Note: the PDK is modified. The flow below ran on IHP SG13G2 with a modified .lib file, in which the cells' delays, pin capacitances and power were randomly rescaled. The results are therefore not those of the original IHP SG13G2. The other PDK files (.lef, .gds, wire RC) are unchanged.

`src/rtl/apb_timer.sv`:
```
// apb_timer: APB down-counting timer with prescaler, one-shot/auto-reload and level IRQ.
// Define APB_TIMER_CAPTURE_EN to add the CAPTURE_IN input-capture unit at offset 0x10.
module apb_timer #(
    parameter int ADDR_WIDTH  = 32,
    parameter int DATA_WIDTH  = 32,
    parameter int COUNT_WIDTH = 32,
    parameter int DEC_BITS    = 12
) (
    input  logic                  ACLK,
    input  logic                  ARESET,
    input  logic [ADDR_WIDTH-1:0] PADDR,
    input  logic [DATA_WIDTH-1:0] PWDATA,
    input  logic                  PWRITE,
    input  logic                  PSEL,
    input  logic                  PENABLE,
    output logic [DATA_WIDTH-1:0] PRDATA,
    output logic                  PSLVERROR,
`ifdef APB_TIMER_CAPTURE_EN
    input  logic                  CAPTURE_IN,
`endif
    output logic                  IRQ
);

    localparam logic [DEC_BITS-1:0] OFF_CTRL   = DEC_BITS'(12'h000);
    localparam logic [DEC_BITS-1:0] OFF_LOAD   = DEC_BITS'(12'h004);
    localparam logic [DEC_BITS-1:0] OFF_COUNT  = DEC_BITS'(12'h008);
    localparam logic [DEC_BITS-1:0] OFF_STATUS = DEC_BITS'(12'h00C);
    localparam logic [DEC_BITS-1:0] OFF_CAP    = DEC_BITS'(12'h010);

    logic [DEC_BITS-1:0]    off;
    logic                   acc;
    logic                   done;
    logic                   err;
    logic                   commit;
    logic                   hit_ctrl;
    logic                   hit_load;
    logic                   hit_count;
    logic                   hit_status;
    logic                   hit_cap;
    logic                   mapped;
    logic                   wr_ro;
    logic                   wr_ctrl;
    logic                   wr_load;
    logic                   wr_status;
    logic                   start;
    logic                   tick;
    logic                   tick_ok;
    logic                   expire;
    logic                   en;
    logic                   auto_reload;
    logic                   irq_en;
    logic [7:0]             prescale;
    logic [7:0]             pre;
    logic [COUNT_WIDTH-1:0] load;
    logic [COUNT_WIDTH-1:0] count;
    logic [COUNT_WIDTH-1:0] wdata_cnt;
    logic                   expired;
    logic [DATA_WIDTH-1:0]  rdata;
    logic [DATA_WIDTH-1:0]  ctrl_rd;
    logic [DATA_WIDTH-1:0]  status_rd;
    logic                   unused_addr;

`ifdef APB_TIMER_CAPTURE_EN
    logic [2:0]             cap_sync;
    logic                   cap_edge;
    logic                   cap_valid;
    logic [COUNT_WIDTH-1:0] cap;
`endif

    assign unused_addr = ^PADDR[ADDR_WIDTH-1:DEC_BITS];

    assign off        = PADDR[DEC_BITS-1:0];
    assign acc        = PSEL & PENABLE;
    assign hit_ctrl   = (off == OFF_CTRL);
    assign hit_load   = (off == OFF_LOAD);
    assign hit_count  = (off == OFF_COUNT);
    assign hit_status = (off == OFF_STATUS);
`ifdef APB_TIMER_CAPTURE_EN
    assign hit_cap    = (off == OFF_CAP);
`else
    assign hit_cap    = 1'b0;
`endif
    assign mapped  = hit_ctrl | hit_load | hit_count | hit_status | hit_cap;
    assign wr_ro   = PWRITE & (hit_count | hit_cap);
    assign err     = acc & ((PADDR[1:0] != 2'b00) | ~mapped | wr_ro);
    assign commit  = acc & ~done & PWRITE & ~err;

    assign PSLVERROR = err;

    assign wr_ctrl   = commit & hit_ctrl;
    assign wr_load   = commit & hit_load;
    assign wr_status = commit & hit_status;
    assign wdata_cnt = PWDATA[COUNT_WIDTH-1:0];
    assign start     = wr_ctrl & ~en & PWDATA[0];

    // A register write in the same cycle as a tick swallows that tick.
    assign tick    = en & (pre == prescale);
    assign tick_ok = tick & ~wr_ctrl & ~wr_load;
    assign expire  = tick_ok & (count == '0);

    assign ctrl_rd = DATA_WIDTH'({prescale, 5'b0, irq_en, auto_reload, en});
`ifdef APB_TIMER_CAPTURE_EN
    assign status_rd = DATA_WIDTH'({cap_valid, expired});
`else
    assign status_rd = DATA_WIDTH'(expired);
`endif

    // Read mux; unmapped or misaligned offsets read as zero.
    always_comb begin
        rdata = '0;
        unique case (1'b1)
            hit_ctrl:   rdata = ctrl_rd;
            hit_load:   rdata = DATA_WIDTH'(load);
            hit_count:  rdata = DATA_WIDTH'(count);
            hit_status: rdata = status_rd;
`ifdef APB_TIMER_CAPTURE_EN
            hit_cap:    rdata = DATA_WIDTH'(cap);
`endif
            default:    rdata = '0;
        endcase
    end

    assign PRDATA = PSEL ? rdata : '0;

    // Access-done flag: the bridge holds acc high, so commit only once per select.
    always_ff @(posedge ACLK) begin
        if (ARESET)      done <= 1'b0;
        else if (!PSEL)  done <= 1'b0;
        else if (acc)    done <= 1'b1;
    end

    // CTRL fields; one-shot mode drops EN on expiry.
    always_ff @(posedge ACLK) begin
        if (ARESET) begin
            en          <= 1'b0;
            auto_reload <= 1'b0;
            irq_en      <= 1'b0;
            prescale    <= '0;
        end else if (wr_ctrl) begin
            en          <= PWDATA[0];
            auto_reload <= PWDATA[1];
            irq_en      <= PWDATA[2];
            prescale    <= PWDATA[15:8];
        end else if (expire && !auto_reload) begin
            en          <= 1'b0;
        end
    end

    // Prescaler phase, restarted by LOAD writes and by enabling.
    always_ff @(posedge ACLK) begin
        if (ARESET)                         pre <= '0;
        else if (wr_load || start || !en)   pre <= '0;
        else if (tick)                      pre <= '0;
        else                                pre <= pre + 8'd1;
    end

    // LOAD/COUNT: a LOAD write reloads COUNT, ticks decrement or reload it.
    always_ff @(posedge ACLK) begin
        if (ARESET) begin
            load  <= '0;
            count <= '0;
        end else if (wr_load) begin
            load  <= wdata_cnt;
            count <= wdata_cnt;
        end else if (tick_ok) begin
            if (count != '0)      count <= count - COUNT_WIDTH'(1);
            else if (auto_reload) count <= load;
        end
    end

    // EXPIRED sticky flag; a new expiry beats a same-cycle clear.
    always_ff @(posedge ACLK) begin
        if (ARESET)                        expired <= 1'b0;
        else if (expire)                   expired <= 1'b1;
        else if (wr_status && PWDATA[0])   expired <= 1'b0;
    end

    // Registered level interrupt.
    always_ff @(posedge ACLK) begin
        if (ARESET) IRQ <= 1'b0;
        else        IRQ <= expired & irq_en;
    end

`ifdef APB_TIMER_CAPTURE_EN
    // Two-flop synchronizer plus a registered rising-edge pulse.
    always_ff @(posedge ACLK) begin
        if (ARESET) begin
            cap_sync <= '0;
            cap_edge <= 1'b0;
        end else begin
            cap_sync <= {cap_sync[1:0], CAPTURE_IN};
            cap_edge <= cap_sync[1] & ~cap_sync[2];
        end
    end

    // Capture COUNT on each edge; CAP_VALID set beats a same-cycle clear.
    always_ff @(posedge ACLK) begin
        if (ARESET) begin
            cap       <= '0;
            cap_valid <= 1'b0;
        end else if (cap_edge) begin
            cap       <= count;
            cap_valid <= 1'b1;
        end else if (wr_status && PWDATA[1]) begin
            cap_valid <= 1'b0;
        end
    end
`endif

endmodule

```
`config.mk`:
```
export PLATFORM = ihp-sg13g2
export DESIGN_NAME = apb_timer
export DESIGN_NICKNAME = d
export VERILOG_FILES = /design/src/rtl/apb_timer.sv
export SDC_FILE = /design/constraint.sdc
export NUM_CORES = 1
export LEC_CHECK = 0
export BUFFER_PORTS_ARGS = -buffer_cell sg13g2_buf_2
export CAP_MARGIN = 10
export CORE_ASPECT_RATIO = 1.75
export CORE_MARGIN = 20
export CORE_UTILIZATION = 52
export DETAILED_ROUTE_END_ITERATION = 6
export LIB_FILES = /design/modified/sg13g2_stdcell_typ_1p20V_25C.lib
export PLACE_DENSITY = 0.78
export SETUP_SLACK_MARGIN = 0.05
export SYNTH_ARGS = -nofsm -noshare
export SYNTH_HDL_FRONTEND = slang
export SYNTH_SLANG_ARGS = --single-unit
```
`constraint.sdc`:
```
create_clock -name ACLK -period 3.4 [get_ports ACLK]
set_input_delay 0.51 -clock ACLK [delete_from_list [all_inputs] [get_ports ACLK]]
set_output_delay 0.51 -clock ACLK [all_outputs]
set_load 0.05 [all_outputs]
```
`ihp-sg13g2_excerpts/config.mk`:
```
# From ihp-sg13g2/config.mk (excerpt)
# A value set with ?= is a default, which the design's own settings replace.
export DONT_USE_CELLS += \
sg13g2_lgcp_1 \
sg13g2_sighold \
sg13g2_slgcp_1 \
sg13g2_dfrbp_2
export IO_PLACER_V ?= Metal2
export IO_PLACER_H ?= Metal3
export MIN_ROUTING_LAYER    ?= Metal2
export MAX_ROUTING_LAYER    ?= Metal5
```
`ihp-sg13g2_excerpts/tech.lef`:
```
# From ihp-sg13g2/lef/sg13g2_tech.lef (excerpt)
LAYER Metal2
  TYPE ROUTING ;
  DIRECTION VERTICAL ;
  PITCH 0.48 ;
  WIDTH 0.20 ;
END Metal2
LAYER Metal3
  TYPE ROUTING ;
  DIRECTION HORIZONTAL ;
  PITCH 0.42 ;
  WIDTH 0.20 ;
END Metal3
LAYER Metal4
  TYPE ROUTING ;
  DIRECTION VERTICAL ;
  PITCH 0.48 ;
  WIDTH 0.20 ;
END Metal4
LAYER Metal5
  TYPE ROUTING ;
  DIRECTION HORIZONTAL ;
  PITCH 0.42 ;
  WIDTH 0.20 ;
END Metal5
# From ihp-sg13g2/lef/sg13g2_stdcell.lef (excerpt)
SITE CoreSite
  CLASS CORE ;
  SIZE 0.48 BY 3.78 ;
END CoreSite
```
`ihp-sg13g2_excerpts/setRC.tcl`:
```
# From ihp-sg13g2/setRC.tcl (excerpt)
# kohm/um and pF/um, for estimates until the routed wires are extracted.
set_layer_rc -layer Metal2 -resistance 2.53519E-03 -capacitance 1.69121E-04
set_layer_rc -layer Metal3 -resistance 1.54329E-03 -capacitance 1.82832E-04
set_layer_rc -layer Metal4 -resistance 6.31424E-04 -capacitance 1.66454E-04
set_layer_rc -layer Metal5 -resistance 6.84051E-04 -capacitance 8.57431E-05
set_wire_rc -signal -resistance 2.07259E-03 -capacitance 1.73072E-04
set_wire_rc -clock -resistance 2.48603E-03 -capacitance 1.44812E-04
```
`ihp-sg13g2_excerpts/modified/cells.lib`:
```
/* modified .lib: these are not the original PDK's values */
/* Excerpt of the modified library that the flow read. Cells: for some kinds of gate, the type with
   the most total area after synthesis of the first run. Some cells of the worst setup path after
   synthesis of the first run are included. Delay tables are given for some arcs of that path, cut
   to the rows and columns near its slews and loads. Where several tables fit an arc's edges, the
   slowest sets its delay; tables that set no delay on this path are left out. Further tables are
   examples, with their first few index points only. Everything else is left out. */
/* /design/modified/sg13g2_stdcell_typ_1p20V_25C.lib (modified) */
library (sg13g2_stdcell_typ_1p20V_25C) {
  delay_model : table_lookup;
  capacitive_load_unit (1,pf);
  leakage_power_unit : "1pW";
  time_unit : "1ns";
  voltage_unit : "1V";
  nom_voltage : 1.2;
  power_lut_template (POWER_7x7ds1) {
    variable_1 : input_transition_time;
    variable_2 : total_output_net_capacitance;
  }
  lu_table_template (TIMING_DELAY_7x7ds1) {
    variable_1 : input_net_transition;
    variable_2 : total_output_net_capacitance;
  }
  power_lut_template (passive_POWER_7x1ds1) {
    variable_1 : input_transition_time;
  }
  cell (sg13g2_a21oi_1) {
    area : 9.072;
    cell_leakage_power : 61.8176;
    pin (Y) {
      direction : "output";
      function : "!((A1*A2)+B1)";
      max_capacitance : 0.3;
      internal_power () {
        related_pin : "B1";
        rise_power (POWER_7x7ds1) {
          index_1 ("0.0186, 0.0966");
          index_2 ("0.001, 0.0234, 0.039");
          values ( \
            "0.00238116, 0.00285625, 0.00281243", \
            "0.00231805, 0.00259201, 0.00264301" \
          );
        }
      }
    }
    pin (A1) {
      direction : "input";
      capacitance : 0.00280295;
    }
    pin (A2) {
      direction : "input";
      capacitance : 0.00283603;
    }
    pin (B1) {
      direction : "input";
      capacitance : 0.00267681;
    }
  }
  cell (sg13g2_a22oi_1) {
    area : 10.8486;
    pin (Y) {
      direction : "output";
      function : "!((A1*A2)+(B1*B2))";
      max_capacitance : 0.3;
      timing () {
        related_pin : "B1";
        timing_sense : negative_unate;
        timing_type : combinational;
        when : "(A1 * !A2)";
        cell_fall (TIMING_DELAY_7x7ds1) {
          index_1 ("0.0966, 0.174, 0.3294");
          index_2 ("0.001, 0.0234");
          values ( \
            "0.104769, 0.273338", \
            "0.130007, 0.324183", \
            "0.164144, 0.407499" \
          );
        }
      }
    }
    pin (A1) {
      direction : "input";
      capacitance : 0.00288636;
    }
    pin (A2) {
      direction : "input";
      capacitance : 0.00287899;
    }
    pin (B1) {
      direction : "input";
      capacitance : 0.00282522;
    }
    pin (B2) {
      direction : "input";
      capacitance : 0.00280431;
    }
  }
  cell (sg13g2_and2_1) {
    area : 9.072;
    cell_leakage_power : 119.721;
    pin (X) {
      direction : "output";
      function : "(A*B)";
      max_capacitance : 0.3;
      timing () {
        related_pin : "A";
        timing_sense : positive_unate;
        timing_type : combinational;
        cell_rise (TIMING_DELAY_7x7ds1) {
          index_1 ("0.0186, 0.0966");
          index_2 ("0.001, 0.0234");
          values ( \
            "0.125965, 0.256656", \
            "0.187126, 0.319665" \
          );
        }
      }
    }
    pin (A) {
      direction : "input";
      capacitance : 0.00223745;
    }
    pin (B) {
      direction : "input";
      capacitance : 0.00223179;
    }
  }
  cell (sg13g2_buf_1) {
    area : 7.2576;
    cell_leakage_power : 54.0553;
    pin (X) {
      direction : "output";
      function : "A";
      max_capacitance : 0.3;
      timing () {
        related_pin : "A";
        timing_sense : positive_unate;
        timing_type : combinational;
        cell_rise (TIMING_DELAY_7x7ds1) {
          index_1 ("0.0966, 0.174, 0.3294");
          index_2 ("0.0234, 0.039");
          values ( \
            "0.226827, 0.29317", \
            "0.259584, 0.325801", \
            "0.30811, 0.374203" \
          );
        }
      }
    }
    pin (A) {
      direction : "input";
      capacitance : 0.00217285;
    }
  }
  cell (sg13g2_dfrbpq_1) {
    area : 48.9888;
    cell_leakage_power : 234.837;
    pin (Q) {
      direction : "output";
      function : "IQ";
      max_capacitance : 0.3;
      timing () {
        related_pin : "CLK";
        timing_sense : non_unate;
        timing_type : rising_edge;
        cell_rise (TIMING_DELAY_7x7ds1) {
          index_1 ("0.0186, 0.0966");
          index_2 ("0.001, 0.0234");
          values ( \
            "0.323566, 0.458621", \
            "0.401338, 0.537583" \
          );
        }
      }
    }
    pin (CLK) {
      direction : "input";
      capacitance : 0.00365598;
      internal_power () {
        rise_power (passive_POWER_7x1ds1) {
          index_1 ("0.0186, 0.0966, 0.174");
          values ( \
            "0.0115991, 0.0111935, 0.0112212" \
          );
        }
      }
    }
    pin (D) {
      direction : "input";
      capacitance : 0.0018739;
    }
    pin (RESET_B) {
      direction : "input";
      capacitance : 0.00671439;
    }
    ff (IQ,IQN) {
      clear : "RESET_B'";
      clocked_on : "CLK";
      next_state : "D";
    }
  }
  cell (sg13g2_inv_1) {
    area : 5.4432;
    cell_leakage_power : 30.8716;
    pin (Y) {
      direction : "output";
      function : "!(A)";
      max_capacitance : 0.3;
      timing () {
        related_pin : "A";
        timing_sense : negative_unate;
        timing_type : combinational;
        cell_rise (TIMING_DELAY_7x7ds1) {
          index_1 ("0.0966, 0.174, 0.3294");
          index_2 ("0.001, 0.0234");
          values ( \
            "0.0744885, 0.238199", \
            "0.0924889, 0.301126", \
            "0.114911, 0.398473" \
          );
        }
      }
    }
    pin (A) {
      direction : "input";
      capacitance : 0.00260938;
    }
  }
  cell (sg13g2_mux2_1) {
    area : 18.144;
    cell_leakage_power : 231.559;
    pin (X) {
      direction : "output";
      function : "(!S*A0)+(S*A1)";
      max_capacitance : 0.3;
      timing () {
        related_pin : "A0";
        timing_sense : positive_unate;
        timing_type : combinational;
        cell_rise (TIMING_DELAY_7x7ds1) {
          index_1 ("0.0186, 0.0966, 0.174");
          index_2 ("0.001, 0.0234, 0.039");
          values ( \
            "0.126753, 0.240055, 0.311273", \
            "0.18373, 0.297566, 0.368939", \
            "0.222503, 0.337772, 0.409374" \
          );
        }
      }
    }
    pin (A0) {
      direction : "input";
      capacitance : 0.00333666;
    }
    pin (A1) {
      direction : "input";
      capacitance : 0.00346153;
    }
    pin (S) {
      direction : "input";
      capacitance : 0.00606037;
    }
  }
  cell (sg13g2_nand2_1) {
    area : 7.2576;
    cell_leakage_power : 36.5605;
    pin (Y) {
      direction : "output";
      function : "!(A*B)";
      max_capacitance : 0.3;
      internal_power () {
        related_pin : "B";
        rise_power (POWER_7x7ds1) {
          index_1 ("0.0186, 0.0966, 0.174");
          index_2 ("0.001, 0.0234");
          values ( \
            "0.00237851, 0.00255841", \
            "0.00219249, 0.00239242", \
            "0.00233435, 0.00231723" \
          );
        }
      }
    }
    pin (A) {
      direction : "input";
      capacitance : 0.00378057;
    }
    pin (B) {
      direction : "input";
      capacitance : 0.00390134;
    }
  }
  cell (sg13g2_nand3_1) {
    area : 9.072;
    pin (Y) {
      direction : "output";
      function : "!(A*B*C)";
      max_capacitance : 0.3;
      timing () {
        related_pin : "B";
        timing_sense : negative_unate;
        timing_type : combinational;
        cell_fall (TIMING_DELAY_7x7ds1) {
          index_1 ("0.174, 0.3294");
          index_2 ("0.001, 0.0234, 0.039");
          values ( \
            "0.157192, 0.415016, 0.570032", \
            "0.194853, 0.502899, 0.669951" \
          );
        }
      }
    }
    pin (A) {
      direction : "input";
      capacitance : 0.0037725;
    }
    pin (B) {
      direction : "input";
      capacitance : 0.00394243;
    }
    pin (C) {
      direction : "input";
      capacitance : 0.00390271;
    }
  }
  cell (sg13g2_nor2_1) {
    area : 7.2576;
    cell_leakage_power : 54.7295;
    pin (Y) {
      direction : "output";
      function : "!(A+B)";
      max_capacitance : 0.3;
    }
    pin (A) {
      direction : "input";
      capacitance : 0.00276702;
    }
    pin (B) {
      direction : "input";
      capacitance : 0.00265634;
    }
  }
  cell (sg13g2_nor4_2) {
    area : 21.7728;
    pin (Y) {
      direction : "output";
      function : "!(A+B+C+D)";
      max_capacitance : 0.6;
      timing () {
        related_pin : "A";
        timing_sense : negative_unate;
        timing_type : combinational;
        cell_rise (TIMING_DELAY_7x7ds1) {
          index_1 ("0.0186, 0.0966");
          index_2 ("0.001, 0.0468, 0.078");
          values ( \
            "0.22908, 0.795395, 1.17522", \
            "0.28152, 0.848967, 1.23015" \
          );
        }
      }
    }
    pin (A) {
      direction : "input";
      capacitance : 0.00524058;
    }
    pin (B) {
      direction : "input";
      capacitance : 0.00520262;
    }
    pin (C) {
      direction : "input";
      capacitance : 0.00516157;
    }
    pin (D) {
      direction : "input";
      capacitance : 0.00503591;
    }
  }
  cell (sg13g2_o21ai_1) {
    area : 9.072;
    cell_leakage_power : 83.5824;
    pin (Y) {
      direction : "output";
      function : "!((A1+A2)*B1)";
      max_capacitance : 0.3;
      timing () {
        related_pin : "A1";
        timing_sense : negative_unate;
        timing_type : combinational;
        cell_rise (TIMING_DELAY_7x7ds1) {
          index_1 ("0.0186, 0.0966");
          index_2 ("0.001, 0.0234");
          values ( \
            "0.0842203, 0.28177", \
            "0.120139, 0.3226" \
          );
        }
      }
    }
    pin (A1) {
      direction : "input";
      capacitance : 0.00424815;
    }
    pin (A2) {
      direction : "input";
      capacitance : 0.00420916;
    }
    pin (B1) {
      direction : "input";
      capacitance : 0.00404413;
    }
  }
  cell (sg13g2_or4_1) {
    area : 14.5152;
    cell_leakage_power : 59.5723;
    pin (X) {
      direction : "output";
      function : "(A+B+C+D)";
      max_capacitance : 0.3;
      timing () {
        related_pin : "A";
        timing_sense : positive_unate;
        timing_type : combinational;
        cell_rise (TIMING_DELAY_7x7ds1) {
          index_1 ("0.0186, 0.0966");
          index_2 ("0.001, 0.0234, 0.039");
          values ( \
            "0.0736295, 0.149538, 0.1977", \
            "0.120587, 0.196329, 0.244507" \
          );
        }
      }
    }
    pin (A) {
      direction : "input";
      capacitance : 0.0024067;
    }
    pin (B) {
      direction : "input";
      capacitance : 0.00232235;
    }
    pin (C) {
      direction : "input";
      capacitance : 0.00229188;
    }
    pin (D) {
      direction : "input";
      capacitance : 0.00221553;
    }
  }
  cell (sg13g2_tiehi) {
    area : 7.2576;
    cell_leakage_power : 37.743;
    pin (L_HI) {
      direction : "output";
      function : "1";
    }
  }
  cell (sg13g2_xnor2_1) {
    area : 14.5152;
    cell_leakage_power : 91.5405;
    pin (Y) {
      direction : "output";
      function : "!(A^B)";
      max_capacitance : 0.3;
      timing () {
        related_pin : "A";
        timing_sense : non_unate;
        timing_type : combinational;
        cell_rise (TIMING_DELAY_7x7ds1) {
          index_1 ("0.0186, 0.0966");
          index_2 ("0.001, 0.0234, 0.039");
          values ( \
            "0.0669072, 0.22929, 0.339907", \
            "0.100783, 0.268857, 0.379921" \
          );
        }
      }
    }
    pin (A) {
      direction : "input";
      capacitance : 0.00652128;
    }
    pin (B) {
      direction : "input";
      capacitance : 0.00590244;
    }
  }
}
```
(results with the modified .lib)
### The excerpt's cells in the synthesized netlist of the first run

Cells by type
* dfrbpq_1: count 86, area 4213.0 um2
* nand2_1: count 103, area 747.5 um2
* a21oi_1: count 78, area 707.6 um2
* o21ai_1: count 56, area 508.0 um2
* nor2_1: count 62, area 450.0 um2
* a22oi_1: count 37, area 401.4 um2
* buf_1: count 46, area 333.8 um2
* mux2_1: count 18, area 326.6 um2
* xnor2_1: count 13, area 188.7 um2
* nor4_2: count 8, area 174.2 um2
* inv_1: count 24, area 130.6 um2
* nand3_1: count 14, area 127.0 um2
* or4_1: count 8, area 116.1 um2
* and2_1: count 7, area 63.5 um2
* tiehi: count 1, area 7.3 um2
* types not in the excerpt (23): count 110, area 1406.2 um2
* total: count 671, area 9901.6 um2

### Cell delays on the worst setup path before layout of the first run

No wires, ideal clock.

* path type: input -> output
* arrival at the input port: 0.5100 ns

Arcs
* nor4_2: arc A -> Y, edge in and out fall -> rise, input slew 0.0000 ns, output load 0.0063 pF, cell delay 0.2822 ns, output arrival 0.7922 ns
* nand3_1: arc B -> Y, edge in and out rise -> fall, input slew 0.2359 ns, output load 0.0152 pF, cell delay 0.3489 ns, output arrival 1.1411 ns
* inv_1: arc A -> Y, edge in and out fall -> rise, input slew 0.2880 ns, output load 0.0122 pF, cell delay 0.2406 ns, output arrival 1.3817 ns
* nand2_1: arc B -> Y, edge in and out rise -> fall, input slew 0.1971 ns, output load 0.0067 pF, cell delay 0.1780 ns, output arrival 1.5598 ns
* nor2_1: arc B -> Y, edge in and out fall -> rise, input slew 0.1324 ns, output load 0.0102 pF, cell delay 0.2632 ns, output arrival 1.8229 ns
* buf_1: arc A -> X, edge in and out rise -> rise, input slew 0.2427 ns, output load 0.0295 pF, cell delay 0.3070 ns, output arrival 2.1300 ns
* a22oi_1: arc B1 -> Y, edge in and out rise -> fall, input slew 0.1972 ns, output load 0.0026 pF, cell delay 0.1494 ns, output arrival 2.2794 ns
* nor2_1: arc B -> Y, edge in and out fall -> rise, input slew 0.1214 ns, output load 0.0500 pF, cell delay 0.7578 ns, output arrival 3.0371 ns

* arrival time: 3.0371 ns
* data required time: 2.8900 ns
* setup slack: -0.1471 ns

(results with the modified .lib)
==> results.md, run 1 <==
- # setup viols final: 0
- Comb pwr share: 3.2%
- Vias per inst: 6.15
- Buffers & Inverters on Critical Path: 5
- Vias in the first global route: 5500
- Via count: 5811
- Peak VDD IR: 0.00331 V
- Distinct cell type count after synthesis: 38
- Crit Path Max Fanout: 8
- Synth cell count leaders: nand2_1, dfrbpq_1, a21oi_1, nor2_1, o21ai_1
- Die span in x: 144 um
- CP max-delay cell: nor4_2
- Clock skew: 4.67 ps
- Clock power share: 45.6%
- First-pass GRT wire length: 37.5 mm
- Count of warnings emitted by yosys: 1
- Critical Path RT: 2890 ps
- Switching power: 0.000424 W
- Crit start category: primary input
- Leak: 249 nW
- Initial core utilization: 53.5%
- GR peak layer: Metal2
- Final-report max-slew violation count: 0
- ANT nets after route: 0
- Ys flop type: dfrbpq_1
- Metal4 Wirelength: 2.00 mm
- Synthesized area per cell: 14.8 um2
- Violated checks: max-fanout violations
- Metal3 Use GR: 12.9%
- DRT Wirelength: 25.0 mm
- CTS root buf: buf_8
- Final Cycle Share: 94.9%
- DIE HEIGHT: 223 um
- Routed wl Metal3: 8.80 mm
- # port buffers: 82
- DP HPWL: 19.7 mm
- Max-Cap Viols: 0
- Switching share of power: 15.2%
- DIE AREA: 32100 um2
- Syn Inst Count: 671
- RSZ-0062 raised after global routing: yes
- Layout Nets: 1006
- Hold Crit Class: in2reg
- Layout area overhead: 33.5%
- Row cnt: 47
- Max-fanout violation count: 1
- Remaining DRCs: 0
- Clock slew at the register clock pins of the worst setup and hold paths: 50 ps
- Core Area: 18500 um2
- Pwr Total: 0.00279 W
- Synthesis-stage register bit count: 86
- GRT Metal2 Usage: 30.3%
- H-tree depth: 4
- Initial antenna violation count: 0
- Pre-CTS WS: 1.26 ps
- Crit-path leading delay family: simple AND/OR/NAND/NOR gates
- Synthesized area: 9900 um2
- Share of Yosys cell area claimed by the top area cell type: 42.5%
- Tap cells: 0
- Count leader, synth: nand2_1
- Sequential share of power: 51.2%
- Clock Sinks: 86
- Total global-route track usage: 10.4%
- I/O pin count: 103
- Core Util, Final: 71.5%
- Metal2 WL: 14.2 mm
- Cell taking the most area after synthesis: dfrbpq_1
- CP Data Arrival Time: 2720 ps
- Setup slack after layout: 172 ps
- Hold Slack: 362 ps
- Status: finished with violations
- Share of the yosys chip area belonging to registers: 42.5%
- Endpoint class of the critical path: primary output
- Share of post-route cells with drive strength above 1: 20.4%
- Initial DRC Count: 442
- Hold violation total from the final report: 0
- Setup Crit Path Kind: in2out
- F_max: 310 MHz
- Critical-path cell list: buf_2 -> nor4_2 -> nand3_1 -> inv_2 -> nand2_2 -> nor2_2 -> buf_8 -> buf_16 -> a22oi_1 -> nor2_2 -> buf_8
- Pwr dens: 211 nW/um2
- Antenna diodes: 0
- # fillers: 901
- Largest net degree at the start of global routing: 17
- CTS Buffer Depth: 2
- Metal4 usage: 1.21%
- Clock Latency Late Sink: 470 ps
- Worst Tran Pin Value: 660 ps
- Top cells by area, synth: dfrbpq_1, nand2_1, a21oi_1
- Largest stage delay on the critical path: 350 ps
- Detailed-router iteration count before antenna repair: 5
- GRT overflow: 0
- Min Tclk post-route: 3230 ps
- Gpl congestion: 0.512
- Slew margin rel.: 73.7%
- CTS buffer count: 17
- Internal power: 0.00237 W
- Drt wl/cell: 26.5 um
- TritonCTS clock tree: built
-- layout by cell type (no fill, tap or decap), types with 9 or more instances in the layout --
master and n:
nand2_1 101, o21ai_1 56, mux2_1 18, buf_4 11, nor2_1 38, nand3_1 14
nor2_2 28, a22oi_1 37, buf_1 107, tiehi 86, nor4_1 10, a21oi_1 77
inv_1 23, a221oi_1 9, dfrbpq_1 85, nor3_1 13, buf_2 83, buf_8 30
buf_16 18, xnor2_1 13
-- worst reg2reg max path: cells and delay by family, from the launching register on --
kind	cells	stage delay (ps)
flops	1	460
simple gates	6	2020
buf+inv	1	180
compound gates	1	230
-- layer usage --
layer,vias to the layer above,part of all wire [%]
Metal5,-,0.048
Metal4,4,8.0
Metal3,299,35
Metal2,2640,57
Metal1,2868,-
-- sequential cells by signal (all words and copies together) (netlist names) --
| register | count |
|---|---|
| done | 1 |
| irq_en | 1 |
| count | 32 |
| load | 32 |
| IRQ | 1 |
| en | 1 |
| prescale | 8 |
| auto_reload | 1 |
| pre | 8 |
| expired | 1 |
-- through the flow --
step,cell area [um2],std cells,setup TNS [ps]
CTS,12700,928,0
global placement,11700,897,0
finish,13200,945,0
global route,13200,945,-1.85
floorplan,10600,756,0
detailed placement,11800,899,0
-- worst paths after layout --
path	from	endpoint	slack, ps	depth (start not counted)
worst min register to register	load[31]$_SDFFE_PP0P_	load[31]$_SDFFE_PP0P_	700	2
worst min-delay path	PWDATA[26]	count[26]$_SDFFE_PP0P_	360	3
worst max register to register	count[13]$_SDFFE_PP0P_	count[31]$_SDFFE_PP0P_	210	8
worst max-delay path	PADDR[11]	PRDATA[16]	170	11
-- final cells by class --
type / count / area, um2 / share of cell area, %
clock buffer: 27 / 894 / 6.76
inverter: 24 / 132 / 1.00
sequential: 86 / 4210 / 31.9
tie: 86 / 624 / 4.72
multi-input combinational: 500 / 5040 / 38.1
timing repair buffer: 222 / 2320 / 17.5
-- power groups by stage --
stage | Sequential [W] | Combinational (W) | Clock [W]
after CTS | 0.00143 | 0.0000815 | 0.00128
final | 0.00143 | 0.0000898 | 0.00127
after global placement | 0.00145 | 0.0000796 | 0
after detailed placement | 0.00145 | 0.0000809 | 0
after global routing | 0.00143 | 0.0000967 | 0.00133
after floorplan | 0.00145 | 0.0000426 | 0
-- kinds of logic after synthesis --
logic type	after synthesis	synth area share (%)
mux	19	3.68
simple gates	277	25.1
compound gates	185	18.3
buf+inv	84	7.53
xor+xnor	19	2.79
flops	86	42.5
other cells	1	0.0733
-- repair_timing --
action                     in CTS  in global routing
resized for setup               7                 52
setup endpoints to repair      25                 61
hold buffers                    0                  0
hold endpoints to repair        0                  0
setup buffers                   2                 17
pin swaps                       4                 19
No activity file was read; power rests on OpenSTA's default activity.
==> run 2: changes to the inputs <==
Settings changed: PLACE_DENSITY 0.78 to 0.86.
(results with the modified .lib)
==> run 2 against run 1 <==
  * The run still ends with max-fanout violations unresolved
  * Critical endpoint is now count[31]$_SDFFE_PP0P_
  * Critical path type is now reg2reg
  * Register-to-register slack worse by 120 ps
  * Hold slack worse by 20 ps
  * Cell count down 0.74%
  * Highest routed layer unchanged
  * Total power down 0.20%
==> results.md, run 2 (same netlist as run 1, synthesis figures left out) <==
- Internal power: 0.00237 W (about the same)
- Pwr dens: 216 nW/um2 (+2.2%)
- Tap cells: 0 (unchanged)
- Top routing layer used: Metal5
- Share of post-route cells with drive strength above 1: 20.7% (+0.26 points)
- Hold Crit Class: in2reg
- DRT Wirelength: 24.2 mm (-3.4%)
- TritonCTS clock tree: built
- Setup slack after layout: 86.5 ps (-85.9 ps)
- Die span in x: 144 um (unchanged)
- Routed wl Metal3: 8.81 mm (+0.10%)
- Layout Nets: 999 (-0.70%)
- Clock power share: 45.7% (about the same)
- Critical Path RT: 3550 ps (+660 ps)
- CP Data Arrival Time: 3460 ps (+740 ps)
- DIE AREA: 32100 um2 (unchanged)
- Endpoint class of the critical path: register
- Slew margin rel.: 78.2% (+4.6 points)
- First-pass GRT wire length: 36.5 mm (-2.8%)
- Violated checks: max-fanout violations
- # port buffers: 82 (unchanged)
- F_max: 302 MHz (-2.6%)
- GRT overflow: 0 (unchanged)
- CTS root buf: buf_8
- Detailed-router iteration count before antenna repair: 6 (+1)
- Switching power: 0.000420 W (-0.83%)
- Top Registers: count (32), load (32)
- Vias in the first global route: 5319 (-3.3%)
- Status: finished with violations
- Initial DRC Count: 511 (+16%)
- Most common cell after layout, fill and taps aside: buf_1
- CTS buffer count: 17 (unchanged)
- Pre-CTS WS: -30.9 ps (-32.1 ps)
- H-tree depth: 4 (unchanged)
- CTS Buffer Depth: 2 (unchanged)
- Drt wl/cell: 25.8 um (-2.6%)
- Via count: 5752 (-1.0%)
- Max-Cap Viols: 0 (unchanged)
- I/O pin count: 103 (unchanged)
- Row cnt: 47 (unchanged)
- Final Cycle Share: 97.5% (+2.5 points)
- Metal4 Wirelength: 2.30 mm (+15%)
- DP HPWL: 18.7 mm (-5.3%)
- Clock skew: 10.1 ps (+5.47 ps)
- Gpl congestion: 0.512 (about the same)
- Metal2 WL: 13.1 mm (-8.0%)
- CP max-delay cell: and4_1
- Antenna diodes: 0 (unchanged)
- Max-fanout violation count: 1 (unchanged)
- DIE HEIGHT: 223 um (unchanged)
- Initial core utilization: 53.5% (unchanged)
- Worst Tran Pin Value: 546 ps (-114 ps)
- Comb pwr share: 3.0% (-0.2 points)
- Initial antenna violation count: 0 (unchanged)
- Largest stage delay on the critical path: 500 ps (+150 ps)
- Crit start category: register
- Switching share of power: 15.1% (-0.095 points)
- ANT nets after route: 0 (unchanged)
- Clock slew at the register clock pins of the worst setup and hold paths: 50 ps (about the same)
- Core Area: 18500 um2 (unchanged)
- Pwr Total: 0.00279 W (-0.20%)
- Largest net degree at the start of global routing: 17 (unchanged)
- Total global-route track usage: 10.2% (-0.19 points)
- Most frequent cells in the layout: buf_1, nand2_1, buf_2
- Vias per inst: 6.13 (-0.28%)
- RSZ-0062 raised after global routing: yes
- Clock Latency Late Sink: 480 ps (about the same)
- Crit Path Max Fanout: 3 (-5)
- # setup viols final: 0 (unchanged)
- Peak VDD IR: 0.00325 V (-2.1%)
- Remaining DRCs: 0 (unchanged)
- Final-report max-slew violation count: 0 (unchanged)
- Sequential share of power: 51.3% (about the same)
- Clock Sinks: 86 (unchanged)
- Setup Crit Path Kind: reg2reg
- Min Tclk post-route: 3310 ps (+85.9 ps)
- Leak: 263 nW (+5.8%)
- Hold violation total from the final report: 0 (unchanged)
- Layout area overhead: 30.4%
- Critical-path cell list: nor4_2 -> and4_1 -> and3_2 -> buf_8 -> nand3b_1 -> nor3_2 -> a221oi_1 -> nor2_1
==> run 2: area by class of cell <==
| class | count | area (um2) |
|---|---|---|
| clock buffers | 27 | 894 |
| fillers | 859 | 5590 |
| inverters | 24 | 132 |
| multi-input cells | 500 | 5060 |
| flip-flops and latches | 86 | 4220 |
| tie cells | 86 | 624 |
| repair buffers | 215 | 1980 |
==> run 2: final timing paths <==
path,start,to,slack (ps),cells after the start
hold reg to reg,load[31]$_SDFFE_PP0P_,load[31]$_SDFFE_PP0P_,690,2
hold / removal,PWDATA[26],count[26]$_SDFFE_PP0P_,340,3
setup / recovery,count[3]$_SDFFE_PP0P_,count[31]$_SDFFE_PP0P_,90,8
setup reg to reg,count[3]$_SDFFE_PP0P_,count[31]$_SDFFE_PP0P_,90,8
==> run 2: worst max-delay path: cells and delay by family, from the launching register on <==
| kind | cells | cell delay, ps |
|---|---|---|
| AO/OA/AOI/OAI | 1 | 270 |
| buffers and inverters | 1 | 160 |
| flip-flops | 1 | 410 |
| AND/OR/NAND/NOR | 6 | 2140 |
==> run 2: routing by layer <==
layer	global-route usage, %	up-vias
Metal3	13.1	354
Metal2	30.0	2539
Metal5	0	-
Metal1	-	2857
Metal4	0.398	2
==> run 2: through the flow <==
step	area [um2]	setup TNS (ps)	cells	hold WS [ps]	utilization (%)
floorplan	10600	0	756	606	-
global placement	11700	-3.29	895	641	63.2
detailed placement	11700	-30.9	895	657	63.2
CTS	12600	0	922	305	68.1
global route	12900	-367	938	314	69.8
finish	12900	0	938	342	69.8
==> run 2: what timing repair did <==
item,4_1_cts,5_1_grt
hold buffers,0,0
endpoints found under the setup margin,2,61
pin swaps,1,18
gates resized for setup,2,41
setup buffers,0,16
==> run 2: power by group through the flow <==
| stage | logic (W) | registers (W) | clock network, W |
|---|---|---|---|
| floorplan | 0.0000426 | 0.00145 | 0 |
| global placement | 0.0000800 | 0.00145 | 0 |
| detailed placement | 0.0000807 | 0.00145 | 0 |
| CTS | 0.0000812 | 0.00143 | 0.00129 |
| global route | 0.0000918 | 0.00143 | 0.00133 |
| finish | 0.0000844 | 0.00143 | 0.00127 |
==> run 3: changes to the inputs <==
Settings changed: REMOVE_ABC_BUFFERS set to 1.
(results with the modified .lib)
==> run 3 against run 2 <==
  * The run ends with max-fanout violations, negative setup slack unresolved
  * Maximum frequency down 4.7%
  * Clock skew grew 2.3 ps
  * Sequential share of layout area decreased by 0.17 points
  * Critical path type is now in2out
  * Global-route usage up 0.20 points
  * Critical path depth up 3
  * Register-to-register slack got worse by 110 ps
  * Flip-flop and latch count stayed put
  * Total power grew 0.50%
  * First-iteration DRC count is 42% higher
  * Sequential power is essentially flat
  * Final area up 0.31%
  * Critical endpoint is now PRDATA[16]
  * Clock power is essentially flat
==> results.md, run 3 (same netlist as run 1, synthesis figures left out) <==
- Pwr Total: 0.00280 W (+0.50%)
- Top Registers: count (32), load (32)
- Cells on Worst Hold Path: 3 (unchanged)
- Clock Latency Late Sink: 480 ps (about the same)
- CP Data Arrival Time: 2970 ps (-490 ps)
- Area of the multi-input gates: 5030 um2 (-0.68%)
- CP startpoint: PADDR[5]
- Layout area overhead: 30.8%
- Critical Path RT: 2890 ps (-660 ps)
- Min Tclk post-route: 3480 ps (+162 ps)
- Hold violation total from the final report: 0 (unchanged)
- Initial antenna violation count: 0 (unchanged)
- DP HPWL: 18.9 mm (+1.3%)
- Peak VDD IR: 0.00483 V (+49%)
- GRT overflow: 0 (unchanged)
- Switching power: 0.000434 W (+3.2%)
- CTS root buf: buf_8
- Largest net degree at the start of global routing: 17 (unchanged)
- # port buffers: 82 (unchanged)
- Via count: 6187 (+7.6%)
- Core Area: 18500 um2 (unchanged)
- Share of post-route cells with drive strength above 1: 18.6% (-2.1 points)
- Slew margin rel.: 77.1% (-1.1 points)
- Final-report max-slew violation count: 0 (unchanged)
- # fillers: 851 (-0.93%)
- TritonCTS clock tree: built
- Worst reg2reg startpoint: count[2]$_SDFFE_PP0P_
- Setup slack after layout: -75.6 ps (-162 ps)
- Row cnt: 47 (unchanged)
- Tap cells: 0 (unchanged)
- Final Cycle Share: 102% (+4.8 points)
- R2r setup slk: -20 ps (-110 ps)
- CTS Buffer Depth: 2 (unchanged)
- Vias in the first global route: 5493 (+3.3%)
- Status: finished with violations
- R2R Path End: count[13]$_SDFFE_PP0P_
- Largest stage delay on the critical path: 460 ps (-40 ps)
- Drt wl/cell: 28.2 um (+9.4%)
- Crit start category: primary input
- I/O pin count: 103 (unchanged)
- Clock slew at the register clock pins of the worst setup and hold paths: 50 ps (about the same)
- Worst Tran Pin Value: 573 ps (+27.5 ps)
- Worst setup endpoint: PRDATA[16]
- Metal3 Use GR: 13.0% (-0.043 points)
- Register-to-Register Path Depth: 10 (+2)
- Pwr dens: 216 nW/um2 (+0.19%)
- Initial core utilization: 53.5% (unchanged)
- Initial DRC Count: 725 (+42%)
- Switching share of power: 15.5% (+0.40 points)
- Most common cell after layout, fill and taps aside: buf_1
- Crit Path Max Fanout: 7 (+4)
- Reg area: 4210 um2 (-0.21%)
- Remaining DRCs: 0 (unchanged)
- Clock skew: 12.5 ps (+2.32 ps)
- Vias per inst: 6.54 (+6.7%)
- Hold-fix buffers, CTS: 0 (unchanged)
- H-tree depth: 4 (unchanged)
- Core Util, Final: 70.0% (+0.22 points)
- Total global-route track usage: 10.4% (+0.20 points)
- Setup Crit Path Kind: in2out
- Metal4 usage: 1.15% (+0.75 points)
- CTS buffer count: 17 (unchanged)
- Comb pwr share: 3.2% (+0.2 points)
- Violated checks: max-fanout violations, negative setup slack
- Sequential share of power: 51.0% (-0.3 points)
- GRT Metal2 Usage: 30.2% (+0.25 points)
- Detailed-router iteration count before antenna repair: 5 (-1)
- Critical-path cell list: buf_2 -> nor4_2 -> nand3_1 -> inv_2 -> nand2_2 -> nor2_2 -> buf_8 -> buf_8 -> a22oi_1 -> nor2_1 -> buf_2
- Hold Crit Class: in2reg
- DRT Wirelength: 26.7 mm (+10%)
- Max-Cap Viols: 0 (unchanged)
- Most frequent cells in the layout: buf_1, nand2_1, tiehi, buf_2, dfrbpq_1
- F_max: 288 MHz (-4.7%)
- Gpl congestion: 0.532 (+4.0%)
- Clock power share: 45.8% (about the same)
- Setup TNS Final: -428 ps (-428 ps)
- Layout Nets: 1007 (+0.80%)
- GR peak layer: Metal2
- Clock Sinks: 86 (unchanged)
- Leak: 263 nW (-0.13%)
- CP max-delay cell: nor4_2
- # setup viols final: 18 (+18)
- First-pass GRT wire length: 37.6 mm (+3.1%)
- Internal power: 0.00237 W (about the same)
- Endpoint class of the critical path: primary output
- Max-fanout violation count: 1 (unchanged)
- ANT nets after route: 0 (unchanged)
- DIE AREA: 32100 um2 (unchanged)
- Die span in x: 144 um (unchanged)
- RSZ-0062 raised after global routing: yes
- DIE HEIGHT: 223 um (unchanged)
- Antenna diodes: 0 (unchanged)
==> run 3: per-stage QoR <==
step / instances / setup slack [ps] / cell area [um2] / hold slack, ps
final: 946 / -75.6 / 13000 / 351
after CTS: 929 / 13.4 / 12600 / 325
after detailed placement: 894 / -39.9 / 11600 / 665
after global placement: 894 / 18.9 / 11600 / 638
after global routing: 946 / -201 / 13000 / 336
after floorplan: 696 / -2700 / 9900 / 582
==> run 3: repair_timing <==
item	CTS	global route
pin swaps	2	22
setup buffers	8	19
hold endpoints to repair	0	0
endpoints found under the setup margin	22	81
resized for setup	10	33
==> run 3: critical path: cells and delay by family <==
family / cells / cell delay (ps)
buffers and inverters: 5 / 930
and+or+nand+nor: 5 / 1400
AOI/OAI and AO/OA: 1 / 130
==> run 3: cell type report <==
class	count	area share, %
clock buffer	27	6.91
tie	86	4.82
sequential	86	32.5
multi-input combinational	500	38.8
timing repair buffer	223	15.9
inverter	24	1.02
==> run 3: per-layer routing <==
metal,part of all wire (%),wire length [um]
Metal5,0.079,21
Metal4,12,3150
Metal3,36,9480
Metal2,53,14000
==> run 3: power by group through the flow <==
| stage | Sequential (W) | Clock [W] | Combinational (W) |
|---|---|---|---|
| floorplan | 0.00145 | 0 | 0.0000337 |
| global placement | 0.00145 | 0 | 0.0000800 |
| detailed placement | 0.00145 | 0 | 0.0000811 |
| CTS | 0.00143 | 0.00128 | 0.0000818 |
| global route | 0.00143 | 0.00132 | 0.0000967 |
| finish | 0.00143 | 0.00128 | 0.0000897 |
==> run 3: worst min path at each step <==
stage	slack, ps	startpoint	end
6_report	350	PWDATA[27]	count[27]$_SDFFE_PP0P_
2_1_floorplan	580	load[30]$_SDFFE_PP0P_	load[30]$_SDFFE_PP0P_
5_1_grt	340	PWDATA[27]	count[27]$_SDFFE_PP0P_
3_3_place_gp	640	load[10]$_SDFFE_PP0P_	load[10]$_SDFFE_PP0P_
4_1_cts	330	PWDATA[21]	count[21]$_SDFFE_PP0P_
3_5_place_dp	660	load[18]$_SDFFE_PP0P_	load[18]$_SDFFE_PP0P_
